`src/rtl/wallace_mul_sequencer_if.sv`:
```
// Handshake and multiplier-side bundle for wallace_mul_sequencer: an operand
// channel, a result channel and the nibble port of the shared 4x4 multiplier.
interface wallace_mul_sequencer_if #(
    parameter int W = 8
);
    logic           in_valid;
    logic           in_ready;
    logic [W-1:0]   in_a;
    logic [W-1:0]   in_b;
    logic [3:0]     mul_a;
    logic [3:0]     mul_b;
    logic [7:0]     mul_p;
    logic           out_valid;
    logic           out_ready;
    logic [2*W-1:0] out_p;
    logic           busy;

    modport slave (
        input  in_valid, in_a, in_b, mul_p, out_ready,
        output in_ready, mul_a, mul_b, out_valid, out_p, busy
    );

    modport master (
        output in_valid, in_a, in_b, mul_p, out_ready,
        input  in_ready, mul_a, mul_b, out_valid, out_p, busy
    );
endinterface

```
`src/rtl/wallace_mul_sequencer.sv`:
```
// W x W unsigned multiplier built by sequencing nibble products through one external 4x4 multiplier.
// Optional build macro MUL_REG_EN registers mul_p before accumulation (one extra drain cycle).
module wallace_mul_sequencer #(
    parameter int W = 8
) (
    input  logic                   clk,
    input  logic                   rst_n,
    wallace_mul_sequencer_if.slave bus
);
    localparam int N  = W / 4;
    localparam int NN = N * N;
    localparam int KW = 5;

    localparam logic [1:0] ST_IDLE = 2'd0;
    localparam logic [1:0] ST_RUN  = 2'd1;
    localparam logic [1:0] ST_DONE = 2'd2;

    localparam logic [3:0] I_LAST = 4'(N - 1);
`ifdef MUL_REG_EN
    localparam logic [KW-1:0] K_LAST = KW'(NN);
`else
    localparam logic [KW-1:0] K_LAST = KW'(NN - 1);
`endif

    logic [1:0]     state_r;
    logic [KW-1:0]  k_r;
    logic [3:0]     i_r;
    logic [3:0]     j_r;
    logic [W-1:0]   a_r;
    logic [W-1:0]   b_r;
    logic [2*W-1:0] acc_r;
    logic [3:0]     mul_a_r;
    logic [3:0]     mul_b_r;
    logic           in_ready_r;
    logic           out_valid_r;
    logic [2*W-1:0] out_p_r;
    logic           busy_r;
`ifdef MUL_REG_EN
    logic [7:0]     prod_r;
    logic [7:0]     psh_r;
`endif

    logic [3:0]     i_nx_s;
    logic [3:0]     j_nx_s;
    logic [7:0]     sh_s;
    logic           last_s;
    logic           issue_nx_s;
    logic [7:0]     add_s;
    logic [7:0]     add_sh_s;
    logic           add_en_s;
    logic [2*W-1:0] acc_nx_s;

    function automatic logic [3:0] nib(input logic [W-1:0] x, input logic [3:0] idx);
        logic [3:0] r;
        r = 4'd0;
        for (int n = 0; n < N; n++) begin
            if (idx == 4'(n)) r = x[4*n +: 4];
        end
        return r;
    endfunction

    // Step bookkeeping: next nibble indices, partial-product shift and accumulator update.
    always_comb begin
        i_nx_s = (i_r == I_LAST) ? 4'd0 : i_r + 4'd1;
        j_nx_s = (i_r == I_LAST) ? j_r + 4'd1 : j_r;
        sh_s   = ({4'd0, i_r} + {4'd0, j_r}) << 2'd2;
        last_s = (k_r == K_LAST);
`ifdef MUL_REG_EN
        // Accumulate the product issued one cycle earlier; k=0 has nothing captured yet.
        add_s      = prod_r;
        add_sh_s   = psh_r;
        add_en_s   = (k_r != {KW{1'b0}});
        issue_nx_s = (k_r < KW'(NN - 1));
`else
        add_s      = bus.mul_p;
        add_sh_s   = sh_s;
        add_en_s   = 1'b1;
        issue_nx_s = !last_s;
`endif
        if (add_en_s) begin
            acc_nx_s = acc_r + ({{(2*W-8){1'b0}}, add_s} << add_sh_s);
        end else begin
            acc_nx_s = acc_r;
        end
    end

    // Control FSM, operand capture, multiplier issue and result registers.
    always_ff @(posedge clk or negedge rst_n) begin
        if (!rst_n) begin
            state_r     <= ST_IDLE;
            k_r         <= {KW{1'b0}};
            i_r         <= 4'd0;
            j_r         <= 4'd0;
            a_r         <= {W{1'b0}};
            b_r         <= {W{1'b0}};
            acc_r       <= {(2*W){1'b0}};
            mul_a_r     <= 4'd0;
            mul_b_r     <= 4'd0;
            in_ready_r  <= 1'b1;
            out_valid_r <= 1'b0;
            out_p_r     <= {(2*W){1'b0}};
            busy_r      <= 1'b0;
`ifdef MUL_REG_EN
            prod_r      <= 8'd0;
            psh_r       <= 8'd0;
`endif
        end else begin
            case (state_r)
                ST_IDLE: begin
                    if (bus.in_valid) begin
                        state_r    <= ST_RUN;
                        a_r        <= bus.in_a;
                        b_r        <= bus.in_b;
                        acc_r      <= {(2*W){1'b0}};
                        k_r        <= {KW{1'b0}};
                        i_r        <= 4'd0;
                        j_r        <= 4'd0;
                        mul_a_r    <= bus.in_a[3:0];
                        mul_b_r    <= bus.in_b[3:0];
                        in_ready_r <= 1'b0;
                        busy_r     <= 1'b1;
                    end
                end
                ST_RUN: begin
                    acc_r <= acc_nx_s;
`ifdef MUL_REG_EN
                    prod_r <= bus.mul_p;
                    psh_r  <= sh_s;
`endif
                    if (last_s) begin
                        state_r     <= ST_DONE;
                        out_valid_r <= 1'b1;
                        out_p_r     <= acc_nx_s;
                        mul_a_r     <= 4'd0;
                        mul_b_r     <= 4'd0;
                    end else begin
                        k_r     <= k_r + KW'(1);
                        i_r     <= i_nx_s;
                        j_r     <= j_nx_s;
                        mul_a_r <= issue_nx_s ? nib(a_r, i_nx_s) : 4'd0;
                        mul_b_r <= issue_nx_s ? nib(b_r, j_nx_s) : 4'd0;
                    end
                end
                ST_DONE: begin
                    if (bus.out_ready) begin
                        state_r     <= ST_IDLE;
                        out_valid_r <= 1'b0;
                        in_ready_r  <= 1'b1;
                        busy_r      <= 1'b0;
                    end
                end
                default: begin
                    state_r     <= ST_IDLE;
                    out_valid_r <= 1'b0;
                    in_ready_r  <= 1'b1;
                    busy_r      <= 1'b0;
                    mul_a_r     <= 4'd0;
                    mul_b_r     <= 4'd0;
                end
            endcase
        end
    end

    assign bus.in_ready  = in_ready_r;
    assign bus.mul_a     = mul_a_r;
    assign bus.mul_b     = mul_b_r;
    assign bus.out_valid = out_valid_r;
    assign bus.out_p     = out_p_r;
    assign bus.busy      = busy_r;
endmodule

```
`src/flat_wrapper.sv`:
```
// flat-port wrapper written by rule: the top's interface ports become plain ports
module wallace_mul_sequencer_flat 
#(
    parameter int W = 8
)
  (clk, rst_n, bus_in_valid, bus_in_a, bus_in_b, bus_mul_p, bus_out_ready, bus_in_ready, bus_mul_a, bus_mul_b, bus_out_valid, bus_out_p, bus_busy);
  wallace_mul_sequencer_if #(.W(W)) bus_i ();
  input  logic clk;
  input  logic rst_n;
  input wire logic [$bits(bus_i.in_valid)-1:0] bus_in_valid;
  input wire logic [$bits(bus_i.in_a)-1:0] bus_in_a;
  input wire logic [$bits(bus_i.in_b)-1:0] bus_in_b;
  input wire logic [$bits(bus_i.mul_p)-1:0] bus_mul_p;
  input wire logic [$bits(bus_i.out_ready)-1:0] bus_out_ready;
  output wire logic [$bits(bus_i.in_ready)-1:0] bus_in_ready;
  output wire logic [$bits(bus_i.mul_a)-1:0] bus_mul_a;
  output wire logic [$bits(bus_i.mul_b)-1:0] bus_mul_b;
  output wire logic [$bits(bus_i.out_valid)-1:0] bus_out_valid;
  output wire logic [$bits(bus_i.out_p)-1:0] bus_out_p;
  output wire logic [$bits(bus_i.busy)-1:0] bus_busy;
  assign bus_i.in_valid = bus_in_valid;
  assign bus_i.in_a = bus_in_a;
  assign bus_i.in_b = bus_in_b;
  assign bus_i.mul_p = bus_mul_p;
  assign bus_i.out_ready = bus_out_ready;
  assign bus_in_ready = bus_i.in_ready;
  assign bus_mul_a = bus_i.mul_a;
  assign bus_mul_b = bus_i.mul_b;
  assign bus_out_valid = bus_i.out_valid;
  assign bus_out_p = bus_i.out_p;
  assign bus_busy = bus_i.busy;
  wallace_mul_sequencer #(.W(W)) u_core (.clk(clk), .rst_n(rst_n), .bus(bus_i));
endmodule
```
`config.mk`:
```
export PLATFORM = ihp-sg13g2
export DESIGN_NAME = wallace_mul_sequencer_flat
export DESIGN_NICKNAME = d
export VERILOG_FILES = /design/src/rtl/wallace_mul_sequencer_if.sv /design/src/rtl/wallace_mul_sequencer.sv /design/src/flat_wrapper.sv
export SDC_FILE = /design/constraint.sdc
export NUM_CORES = 1
export LEC_CHECK = 0
export ABC_AREA = 1
export ABC_CLOCK_PERIOD_IN_PS = 2800
export BUFFER_PORTS_ARGS = -buffer_cell sg13g2_buf_4
export CORE_MARGIN = 18
export CORE_UTILIZATION = 58
export DETAILED_ROUTE_END_ITERATION = 12
export MAX_ROUTING_LAYER = Metal4
export PLACE_DENSITY_LB_ADDON = 0.25
export SYNTH_ARGS = -nofsm -noshare
export SYNTH_HDL_FRONTEND = slang
export SYNTH_SLANG_ARGS = --single-unit
```
`constraint.sdc`:
```
create_clock -name clk -period 2.8 [get_ports clk]
set_input_delay 0.14 -clock clk [delete_from_list [all_inputs] [get_ports clk]]
set_output_delay 0.14 -clock clk [all_outputs]
set_load 0.01 [all_outputs]
```
# ---- Yosys cells after proc, flatten, opt, wreduce, memory -nomap -nowiden
# Index checks and enable logic that the tools add are counted.
dict set report op_classes {
  n_addsub 5
  mul 0
  div 0
  magnitude_cmp 0
  n_eq_ne 10
  shifts 1
  n_mux 34
  n_bitwise 3
  reduce_logical 12
}
# cell n
set ops {}
lappend ops {{4-bit 2-to-1 mux} 13}
lappend ops {{16-bit one-hot mux with 2 select lines} 1}
lappend ops {{4-bit one-hot mux with 3 select lines} 2}
lappend ops {{16-bit adder} 1}
lappend ops {{16-bit 2-to-1 mux} 1}
lappend ops {{4-bit one-hot mux with 2 select lines} 2}
lappend ops {{8-bit by 8-bit << shifter with 16-bit output} 1}
lappend ops {{4-bit by 1-bit equality test with 1-bit output (second input constant)} 3}
lappend ops {{3-bit AND reduction} 4}
lappend ops {{5-bit 2-to-1 mux} 2}
lappend ops {{5-bit one-hot mux with 2 select lines} 1}
lappend ops {{1-bit one-hot mux with 3 select lines} 3}
lappend ops {{4-bit by 1-bit adder with 4-bit output (second input constant)} 2}
lappend ops {{4-bit zero test} 2}
lappend ops {{2-bit AND reduction} 4}
lappend ops {{2-bit 2-to-1 mux} 3}
lappend ops {{2-bit inequality test (second input constant)} 3}
lappend ops {{2-bit one-hot mux with 3 select lines} 1}
lappend ops {{4-bit by 4-bit adder with 5-bit output} 1}
lappend ops {{5-bit by 1-bit adder with 5-bit output (second input constant)} 1}
lappend ops {{5-bit by 2-bit equality test with 1-bit output (second input constant)} 1}
lappend ops {{1-bit 2-to-1 mux} 5}
lappend ops {{1-bit NOT} 3}
lappend ops {{2-bit by 1-bit equality test with 1-bit output (second input constant)} 1}
lappend ops {{4 further kinds} 4}
dict set report word_totals {
  register_bits 74
  latchBits 0
  ramBits 0
  mem_bits_ro 0
  input_bits 28
  output_inout_bits 27
  elab_cells 78
  n_memories 0
}

# ---- Depth between registers and ports, before layout
# Gate-level depths: netlist (run 1).
dict set report logic_depth {
  word_depth 7
  depth_mapped 30
  depth_no_buf 30
}

# ---- Least setup slack after synthesis (run 1)
# No wires, ideal clock.
dict set report synth_timing {
  path_type {register -> register}
  from {register u_core.i_r[0]}
  to {register u_core.out_p_r[15], in the netlist u_core.bus.out_p[15]}
  setup_ps 118
  t_arrival_ps 2226
  t_required_ps 2682
  slack_ps 456
  path_stages_with_launch 30
  path_buffers 1
  period_less_slack_ps 2344
  path_cell_list {dfrbpq_1 > buf_8 > nand2_2 > o21ai_1 > xnor2_1 > nor2b_2 > nand3_1 > o21ai_1 > nand2_1 > nand2_2 > nand2_2 > nand2_2 > nand2_2 > nand2_2 > nand2_2 > nand2_2 > nand2_2 > nand3_1 > nand3_1 > nand3_1 > nand3_1 > nand2_2 > nand2_2 > nand2_2 > nand3_1 > nand2_2 > nand2_1 > nand2_1 > nand3_1 > nand2_1}
}
dict set report synth_between {
  elab_chain_cells 3
}
# element line_no
set synth_rtl {}
lappend synth_rtl {{start, declared} wallace_mul_sequencer.sv:27} ;# logic [3:0] i_r;
lappend synth_rtl {{start signal, assigned} wallace_mul_sequencer.sv:138} ;# i_r <= i_nx_s;
lappend synth_rtl {{4-bit by 4-bit adder with 5-bit output} wallace_mul_sequencer.sv:66} ;# sh_s = ({4'd0, i_r} + {4'd0, j_r}) << 2'd2;
lappend synth_rtl {{8-bit by 8-bit << shifter with 16-bit output} wallace_mul_sequencer.sv:81} ;# acc_nx_s = acc_r + ({{(2*W-8){1'b0}}, add_s} << add_sh_s);
lappend synth_rtl {{16-bit adder} wallace_mul_sequencer.sv:81}
lappend synth_rtl {{end signal, assigned} wallace_mul_sequencer.sv:101} ;# out_p_r <= {(2*W){1'b0}};
lappend synth_rtl {{end signal, assigned} wallace_mul_sequencer.sv:133} ;# out_p_r <= acc_nx_s;
lappend synth_rtl {{end, declared} wallace_mul_sequencer.sv:36} ;# logic [2*W-1:0] out_p_r;
# Every way passes these cells.
# A chain may end at the register's enable or synchronous reset.

# ---- Final worst setup path (run 1)
dict set report layout_timing {
  from {register u_core.j_r[1]}
  to {register u_core.acc_r[15]}
}
dict set report layout_between {
  elab_chain_cells 4
}
# element line_no
set layout_rtl {}
lappend layout_rtl {{start, declared} wallace_mul_sequencer.sv:28} ;# logic [3:0] j_r;
lappend layout_rtl {{start signal, assigned} wallace_mul_sequencer.sv:139} ;# j_r <= j_nx_s;
lappend layout_rtl {{4-bit by 4-bit adder with 5-bit output} wallace_mul_sequencer.sv:66}
lappend layout_rtl {{8-bit by 8-bit << shifter with 16-bit output} wallace_mul_sequencer.sv:81}
lappend layout_rtl {{16-bit adder} wallace_mul_sequencer.sv:81}
lappend layout_rtl {{16-bit one-hot mux with 2 select lines} wallace_mul_sequencer.sv:108} ;# case (state_r)
lappend layout_rtl {{end signal, assigned} wallace_mul_sequencer.sv:96} ;# acc_r <= {(2*W){1'b0}};
lappend layout_rtl {{end signal, assigned} wallace_mul_sequencer.sv:114} ;# acc_r <= {(2*W){1'b0}};
lappend layout_rtl {{end signal, assigned} wallace_mul_sequencer.sv:125} ;# acc_r <= acc_nx_s;
lappend layout_rtl {{end, declared} wallace_mul_sequencer.sv:31} ;# logic [2*W-1:0] acc_r;
# Every way passes these cells.

==> results of run 1 <==
worst min-delay path by stage:
| stage | to | cells after the start | slack [ns] | start |
|---|---|---|---|---|
| after floorplan | u_core.a_r[0] | 0 | 0.24 | rst_n |
| after global placement | u_core.acc_r[13] | 2 | 0.28 | u_core.acc_r[13] |
| after detailed placement | u_core.j_r[3] | 2 | 0.28 | u_core.j_r[3] |
| after CTS | u_core.b_r[1] | 2 | 0.0007 | bus_in_b[1] |
| after global routing | u_core.state_r[1] | 3 | 0.06 | bus_out_ready |
| final | u_core.state_r[1] | 3 | 0.06 | bus_out_ready |
tightest hold or removal path, stage by stage:
cell and delay [ns]:
buf_4 0.07, nand3b_1 0.09, nand2_1 0.06
final cells by class:
class | count | area (sq um) | area share, %
clock buffers | 17 | 392 | 4.40
multi-input cells | 332 | 3150 | 35.4
clock inverters | 6 | 32.7 | 0.367
flip-flops and latches | 74 | 3630 | 40.7
inverters | 69 | 376 | 4.22
repair buffers | 107 | 1330 | 14.9
synth_stat cells, types with 2 or more instances:
library cell and instances:
nand2_1 106, dfrbpq_1 74, inv_1 69, o21ai_1 53, nor2_1 35, nand3_1 26
mux2_1 21, a21oi_1 18, nand2_2 14, a22oi_1 13, buf_1 11, xnor2_1 11
xor2_1 10, nor2b_1 8, nand2b_1 5, nor2b_2 4, nand4_1 2, nor3_1 2
placed cells by master, fill, tap and decap left out:
cell,instances
dfrbpq_1,73
nand4_1,2
inv_1,75
buf_8,16
a21oi_2,1
nand2_2,15
nand3_1,26
buf_2,2
nand2_1,105
a22oi_1,13
dfrbpq_2,1
nor2_2,2
o21ai_1,53
nor3_1,2
buf_1,34
nor2b_2,5
xor2_1,10
xnor2_1,11
and3_1,1
a21oi_1,18
buf_4,55
nor2b_1,7
nor2_1,34
nand3b_1,1
nand2b_1,5
mux2_1,21
dlygate4sd3_1,17
kinds of logic (layout without fill, tap and decap cells):
group                     after synthesis  after routing  synth area share, %
and+or+nand+nor                       205            205                 22.8
AOI/OAI and AO/OA                      85             85                 11.0
xor gates and xnor gates               21             21                 4.20
muxes                                  21             21                 5.25
DFF                                    74             74                 49.9
buffers and inverters                  82            199                 6.80
registers in the layout, summed over array words and instances (netlist names), 2 cells and up:
| signal | cells |
|---|---|
| u_core.bus.mul_b | 4 |
| u_core.bus.out_p | 16 |
| u_core.state_r | 2 |
| u_core.j_r | 4 |
| u_core.b_r | 8 |
| u_core.i_r | 4 |
| u_core.a_r | 8 |
| u_core.acc_r | 16 |
| u_core.bus.mul_a | 4 |
| u_core.k_r | 5 |
layer usage:
metal	track usage (%)	vias up	wire, um
Metal5	-	-	0
Metal4	0.0426	0	532
Metal3	12.4	80	5380
Metal2	23.9	1610	7680
Metal1	-	1856	-
what timing repair did:
action / 4_1_cts / 5_1_grt
endpoints found under the setup margin: 0 / 8
setup buffers: 0 / 10
hold endpoints to repair: 15 / 5
hold buffers: 12 / 5
gates resized for setup: 0 / 5
power by group:
group | total, mW | switching, mW | internal [mW]
combinational | 2.06 | 1.22 | 0.839
sequential | 2.24 | 0.159 | 2.08
clock | 0.717 | 0.281 | 0.436
==> flow_summary.toml, run 1 <==
[final_layout]
area_growth_syn_to_layout_pct = 22.7
fin_util_pct = 73.0
antennaDiodeCount = 0
final_layout_size_suffix_gt1_share_pct = 16.0
final_cells = 605
design_area_sq_um = 8910
final_nets = 629
fill_cells = 530

[synthesis]
synthDominantCellAreaShare_pct = 49.9
ys_ff_latch = 74
ys.flop_type = "dfrbpq_1"
avgSynthCellArea_sq_um = 14.9
synth_nets = 516
synth_area_leaders = "dfrbpq_1 (50%), nand2_1 (11%), o21ai_1 (6.6%)"
yosysTopAreaCell = "dfrbpq_1"
synth_warnings = 1
syn_area_sq_um = 7260
netlist_instances = 488
synth_cell_types = 24
synth_seq_area_share_pct = 49.9

[global_routing]
grt_max_degree = 17
antenna_found_initial = 0
grtUsageTotal_pct = 12.2
overflow = 0
grt_pass1_vias = 3553
grt_pass1_wl_um = 21600

[sta]
worst_slew_pin_slew_ns = 0.327
fin_hold_ws_ns = 0.0617
max_freq_mhz = 377
finalSetupViolations = 0
final.setup.tns_ns = 0
maxSlewViolCount = 0
drv_fanout = 1
slew_headroom_pct = 87.0
fin_ws_ns = 0.151
min_period_ns = 2.65
fin_skew_ns = 0.00345
fin_crit_sh_pct = 94.6
hold_violations = 0

[place]
place_area_sq_um = 8120
dp_cells = 555
place_hpwl_um = 10300
dpl_worst_slack_ns = 0.122
numPortBuffers = 54
gp_congestion = 0.624

[cts]
cts_num_sinks = 74
cts_made_buffers = 17
cts.htree.levels = 4
cts_root_buf = "buf_4"
clkTransAtPathRegs_ns = 0.03
insertion_delay_ns = 0.33
clock_path_buffers = 2
cts_tree = "done"

[routing]
vias_per_cell = 5.86
drtIter0Drc = 214
ant_nets = 0
wl_um = 13600
vias = 3546
wire_per_inst_um = 22.5
post-route-drc-count = 0
first_pass_iters = 4

[floorplan]
num_rows = 29
die_area_sq_um = 21900
core-area_sq_um = 12200
die_height_um = 148
ios = 55
die_x_um = 148
start_util_pct = 59.5
nWellTaps = 0

[setup_path]
crit_required_ns = 3.02
worst_path_most_repeated_cell = "nand2_2"
slowest_delay_ns = 0.21
cp-end-kind = "flop"
crit_slowest_cell = "dfrbpq_1"
critPathLaunchType = "flop"
critPathBufInv = 2
reg2reg_from = "u_core.j_r[1]"
path_class = "flop to flop"
reg2reg_slack_ns = 0.15
cpLargestDelayFamily = "simple AND/OR/NAND/NOR gates"
crit_arrival_ns = 2.86
crit_cells = 31
critPathCapture = "u_core.acc_r[15]"
worst-path-max-fanout = 4
r2r-end = "u_core.acc_r[15]"
reg2reg_depth = 31
startpoint = "u_core.j_r[1]"

[power_and_ir_drop]
power_density_nw_per_um2 = 563
finalPower_mw = 5.02
leakage_nw = 276
irDropWorstVdd_mv = 6.36

[outcome]
outcome = "finished with violations"
violations = "fanout limit"

[flow_run]
drv_cap = 0

[hold_path]
hp-class = "primary input to flop"
No activity file was read; power rests on OpenSTA's default activity.
==> run 2: changes to the inputs <==
--- a/config.mk
+++ b/config.mk
@@ -7,10 +7,10 @@
 export LEC_CHECK = 0
 export ABC_AREA = 1
 export ABC_CLOCK_PERIOD_IN_PS = 2800
-export BUFFER_PORTS_ARGS = -buffer_cell sg13g2_buf_4
 export CORE_MARGIN = 18
-export CORE_UTILIZATION = 58
+export CORE_UTILIZATION = 48
 export DETAILED_ROUTE_END_ITERATION = 12
+export DONT_BUFFER_PORTS = 1
 export MAX_ROUTING_LAYER = Metal4
 export PLACE_DENSITY_LB_ADDON = 0.25
 export SYNTH_ARGS = -nofsm -noshare
==> run 2 against run 1 <==
Net effect:
- the run still ends with fanout limit unresolved
- sequential share of layout area rose by 3.8 points
- critical path depth is 1 lower
- count of clock-buffer cells in the layout stayed put
- setup slack improved by 0.095 ns
- hold slack better by 0.0078 ns
- maximum frequency up 3.7%
- final cell count fell by 8.1%
- first-iteration DRC count is 21% lower
- core utilization is 18 points lower
- flip-flop and latch count did not move
==> flow_summary.toml, run 2 (same netlist as run 1, synthesis figures left out) <==
[floorplan]
core-area_sq_um = 14800
die_height_um = 159
die_x_um = 159
num_rows = 32
start_util_pct = 49.0
ios = 55
nWellTaps = 0
die_area_sq_um = 25300

[routing]
wl_um = 12800
vias = 3290
wl_metal2_um = 6630
vias_per_cell = 5.92
wl_metal4_um = 278
drtIter0Drc = 168
first_pass_iters = 4
ant_nets = 0
wl_metal3_um = 5860
wire_per_inst_um = 23.0
post-route-drc-count = 0

[setup_path]
worst_path_most_repeated_cell = "nand2_2"
slowest_delay_ns = 0.21
worst-path-max-fanout = 7
crit_required_ns = 3.01
cpLargestDelayFamily = "simple AND/OR/NAND/NOR gates"
critPathBufInv = 1
critPathLaunchType = "flop"
cp-end-kind = "flop"
crit_slowest_cell = "dfrbpq_2"
path_class = "flop to flop"
crit_arrival_ns = 2.77

[global_routing]
busiest_layer = "Metal2"
use_metal4_pct = 0
grt_pass1_vias = 3344
antenna_found_initial = 0
grtUsagemetal3_pct = 10.9
grt_max_degree = 75
grt_pass1_wl_um = 19800
grtUsageTotal_pct = 9.32
grtUsagemetal2_pct = 16.5
overflow = 0

[hold_path]
hp-class = "primary input to flop"

[flow_run]
drv_cap = 0

[place]
place_hpwl_um = 8870
gp_congestion = 0.616
numPortBuffers = 0
dpl_worst_slack_ns = 0.0957

[power_and_ir_drop]
seqPwrFrac_pct = 47.6
switching_share_pct = 33.4
clkPwrFrac_pct = 15.1
irDropWorstVdd_mv = 11.8
power_density_nw_per_um2 = 588
p_int_mw = 3.20
leakage_nw = 463
finalPower_mw = 4.80
p_comb_share_pct = 37.3
switching_power_mw = 1.60

[sta]
fin_hold_ws_ns = 0.0695
finalSetupViolations = 0
slew_headroom_pct = 82.0
final.setup.tns_ns = 0
hold_violations = 0
min_period_ns = 2.55
fin_crit_sh_pct = 91.2
fin_skew_ns = 0.00700
maxSlewViolCount = 0
drv_fanout = 1
fin_ws_ns = 0.246
max_freq_mhz = 392
worst_slew_pin_slew_ns = 0.450

[final_layout]
area_growth_syn_to_layout_pct = 12.6
final_common_cell = "nand2_1"
final_layout_size_suffix_gt1_share_pct = 8.27
final_nets = 580
final_cell_mix = "nand2_1 (105), inv_1 (75), dfrbpq_1 (68)"
antennaDiodeCount = 0

[cts]
insertion_delay_ns = 0.34
cts_root_buf = "buf_4"
clock_path_buffers = 2
cts_made_buffers = 17
cts_num_sinks = 74
cts_tree = "done"
cts.htree.levels = 4
clkTransAtPathRegs_ns = 0.03

[outcome]
outcome = "finished with violations"
violations = "fanout limit"
run 2: cell types whose count changed in the layout (fill, tap and decap cells not counted), sizes merged:
cell / previous run / this run
dlygate4sd3: 17 / 18
buf: 107 / 57
run 2: metrics by stage:
stage / util (%) / cells / area (sq um)
5_1_grt: 55.2 / 556 / 8170
6_report: 55.2 / 556 / 8170
4_1_cts: 53.8 / 530 / 7960
3_5_place_dp: 48.9 / 489 / 7240
2_1_floorplan: - / 488 / 7260
3_3_place_gp: 48.9 / 489 / 7240
run 2: path summary, 6_finish.rpt:
path                            slack [ns]              from              endpoint  depth (start not counted)
min in group asynchronous             0.48             rst_n  u_core.bus.out_valid                          2
max in group asynchronous             1.82             rst_n   u_core.bus.mul_a[2]                          4
worst max register to register        0.25     u_core.i_r[1]  u_core.bus.out_p[14]                         30
worst max-delay path                  0.25     u_core.i_r[1]  u_core.bus.out_p[14]                         30
worst min register to register        0.30  u_core.acc_r[13]      u_core.acc_r[13]                          2
worst min-delay path                  0.07      bus_in_valid   u_core.bus.mul_b[2]                          3
run 2: layer usage:
metal,part of all wire (%),vias up
Metal2,52,1474
Metal5,0,-
Metal4,2.2,0
Metal1,-,1764
Metal3,46,52
run 2: final cells by class:
cell class                 instances  area, sq um
fill                             803         6630
clock inverter                     6         32.7
clock buffer                      17          392
timing repair buffer              58          584
sequential                        74         3640
inverter                          69          376
multi-input combinational        332         3150
run 2: what timing repair did:
item	CTS	global route
setup buffers	0	14
hold endpoints to repair	100	0
hold buffers	18	0
gates resized for setup	0	9
endpoints found under the setup margin	0	9
run 2: worst min-delay path, cell delays in order:
cell     delay [ns]
a21oi_1        0.13
nand2_1        0.05
o21ai_1        0.04
run 2: power groups by stage:
stage / registers [mW] / logic [mW] / clock network (mW)
after floorplan: 2.23 / 1.39 / 0
after global placement: 2.29 / 1.67 / 0
after detailed placement: 2.30 / 1.70 / 0
after CTS: 2.30 / 1.73 / 0.741
after global routing: 2.32 / 2.03 / 0.780
final: 2.29 / 1.79 / 0.726
==> run 3: changes to the inputs <==
--- a/config.mk
+++ b/config.mk
@@ -11,6 +11,7 @@
 export CORE_UTILIZATION = 48
 export DETAILED_ROUTE_END_ITERATION = 12
 export DONT_BUFFER_PORTS = 1
+export HOLD_SLACK_MARGIN = 0.12
 export MAX_ROUTING_LAYER = Metal4
 export PLACE_DENSITY_LB_ADDON = 0.25
 export SYNTH_ARGS = -nofsm -noshare
==> run 3 against run 2 <==
Net effect:
- the run still ends with fanout limit unresolved
- clock skew decreased by 0.00095 ns
- count of clock-buffer cells in the layout unchanged
- sequential share of layout area decreased by 0.089 points
- setup slack hardly changed
- hold slack better by 0.065 ns
- combinational power hardly changed
- flip-flop and latch count unchanged
- clock power barely moved
- sequential power is essentially flat
- global-route usage is essentially flat
- via count up 0.76%
- core utilization rose by 0.11 points
- critical endpoint unchanged
==> flow_summary.toml, run 3 (same netlist as run 1, synthesis figures left out) <==
[outcome]
outcome = "finished with violations"
violations = "fanout limit"

[power_and_ir_drop]
switching_power_mw = 1.60
power_density_nw_per_um2 = 587
irDropWorstVdd_mv = 11.8
clkPwrFrac_pct = 15.1
leakage_nw = 462
p_int_mw = 3.20
seqPwrFrac_pct = 47.6
p_comb_share_pct = 37.3
finalPower_mw = 4.80
switching_share_pct = 33.4

[sta]
min_period_ns = 2.55
slew_headroom_pct = 82.0
worst_slew_pin_slew_ns = 0.450
fin_skew_ns = 0.00605
fin_hold_ws_ns = 0.134
hold_violations = 0
maxSlewViolCount = 0
max_freq_mhz = 391
fin_ws_ns = 0.246
drv_fanout = 1
fin_crit_sh_pct = 91.2
finalSetupViolations = 0

[cts]
cts_num_sinks = 74
insertion_delay_ns = 0.33
clkTransAtPathRegs_ns = 0.03
clock_path_buffers = 2
cts_made_buffers = 17
cts_root_buf = "buf_4"
cts_tree = "done"
cts.htree.levels = 4

[hold_path]
whs_endpoint = "u_core.acc_r[0]"
hp-class = "primary input to flop"
min_delay_path_depth = 6
min_from = "bus_mul_p[0]"

[setup_path]
slowest_delay_ns = 0.21
reg2reg_slack_ns = 0.25
reg2reg_from = "u_core.i_r[1]"
r2r-end = "u_core.bus.out_p[14]"
crit_slowest_cell = "dfrbpq_2"
worst_path_most_repeated_cell = "nand2_2"
critPathLaunchType = "flop"
path_class = "flop to flop"
reg2reg_depth = 30
crit_required_ns = 3.01
worst-path-max-fanout = 7
crit_arrival_ns = 2.77
cp-end-kind = "flop"

[floorplan]
nWellTaps = 0
die_area_sq_um = 25300
ios = 55
die_height_um = 159
core-area_sq_um = 14800
die_x_um = 159
start_util_pct = 49.0
num_rows = 32

[final_layout]
fin_util_pct = 55.3
area_growth_syn_to_layout_pct = 12.8
fill_cells = 802
final_nets = 581
final_cell_mix = "nand2_1 (105), inv_1 (75), dfrbpq_1 (68)"
antennaDiodeCount = 0
final_layout_size_suffix_gt1_share_pct = 8.26
final_common_cell = "nand2_1"

[global_routing]
grt_max_degree = 75
grt_pass1_vias = 3348
grtUsageTotal_pct = 9.33
overflow = 0
grt_pass1_wl_um = 19800
antenna_found_initial = 0

[routing]
drtIter0Drc = 164
vias = 3315
post-route-drc-count = 0
first_pass_iters = 4
wire_per_inst_um = 23.0
wl_um = 12800
ant_nets = 0
vias_per_cell = 5.95

[flow_run]
drv_cap = 0

[place]
gp_congestion = 0.616
place_hpwl_um = 8870
numPortBuffers = 0
dpl_worst_slack_ns = 0.0957
run 3: changes by cell type in the layout (fill, tap and decap cells not counted), sizes merged:
cell,before,now
dlygate4sd3,18,19
run 3: area by class of cell:
cell class / count / area [sq um] / share of cell area, %
sequential: 74 / 3640 / 44.4
multi-input combinational: 332 / 3150 / 38.5
timing repair buffer: 59 / 601 / 7.33
clock buffer: 17 / 392 / 4.79
inverter: 69 / 376 / 4.59
clock inverter: 6 / 32.7 / 0.399
run 3: how the worst max path moves through the flow:
stage / depth (start not counted) / endpoint / slack [ns] / start
finish: 30 / u_core.bus.out_p[14] / 0.25 / u_core.i_r[1]
global placement: 28 / u_core.bus.out_p[15] / 0.22 / u_core.i_r[0]
floorplan: 29 / u_core.bus.out_p[15] / 0.46 / u_core.i_r[0]
global route: 29 / u_core.bus.out_p[14] / -0.04 / u_core.i_r[0]
CTS: 28 / u_core.bus.out_p[15] / 0.09 / u_core.i_r[0]
detailed placement: 28 / u_core.bus.out_p[15] / 0.1 / u_core.i_r[0]
run 3: critical path, delay by kind of cell (launching register included):
kind / cells / cell delay, ns
compound gates: 2 / 0.26
flops: 1 / 0.21
simple gates: 27 / 1.84
buf+inv: 1 / 0.11
run 3: per-layer routing:
metal / global-route usage [%] / share of wire (%) / up-vias / routed length (um)
Metal1: - / - / 1768 / -
Metal4: 0 / 2.7 / 0 / 345
Metal3: 11.0 / 46 / 66 / 5860
Metal5: - / 0 / - / 0
Metal2: 16.5 / 52 / 1481 / 6590
run 3: per-stage QoR:
stage	instance area, sq um	TNS (ns)	instances
2_1_floorplan	7260	0	488
3_3_place_gp	7240	0	489
3_5_place_dp	7240	0	489
4_1_cts	7980	0	531
5_1_grt	8190	-0.102	557
6_report	8190	0	557
run 3: power groups by stage:
| stage | clock network (mW) | registers (mW) | logic [mW] |
|---|---|---|---|
| 2_1_floorplan | 0 | 2.23 | 1.39 |
| 3_3_place_gp | 0 | 2.29 | 1.67 |
| 3_5_place_dp | 0 | 2.30 | 1.70 |
| 4_1_cts | 0.741 | 2.30 | 1.74 |
| 5_1_grt | 0.780 | 2.32 | 2.03 |
| 6_report | 0.725 | 2.29 | 1.79 |
run 3: what timing repair did:
item                                    in CTS  in global routing
endpoints found under the setup margin       0                  9
hold buffers                                19                  0
endpoints found under the hold margin      102                  0
resized for setup                            0                  9
setup buffers                                0                 14
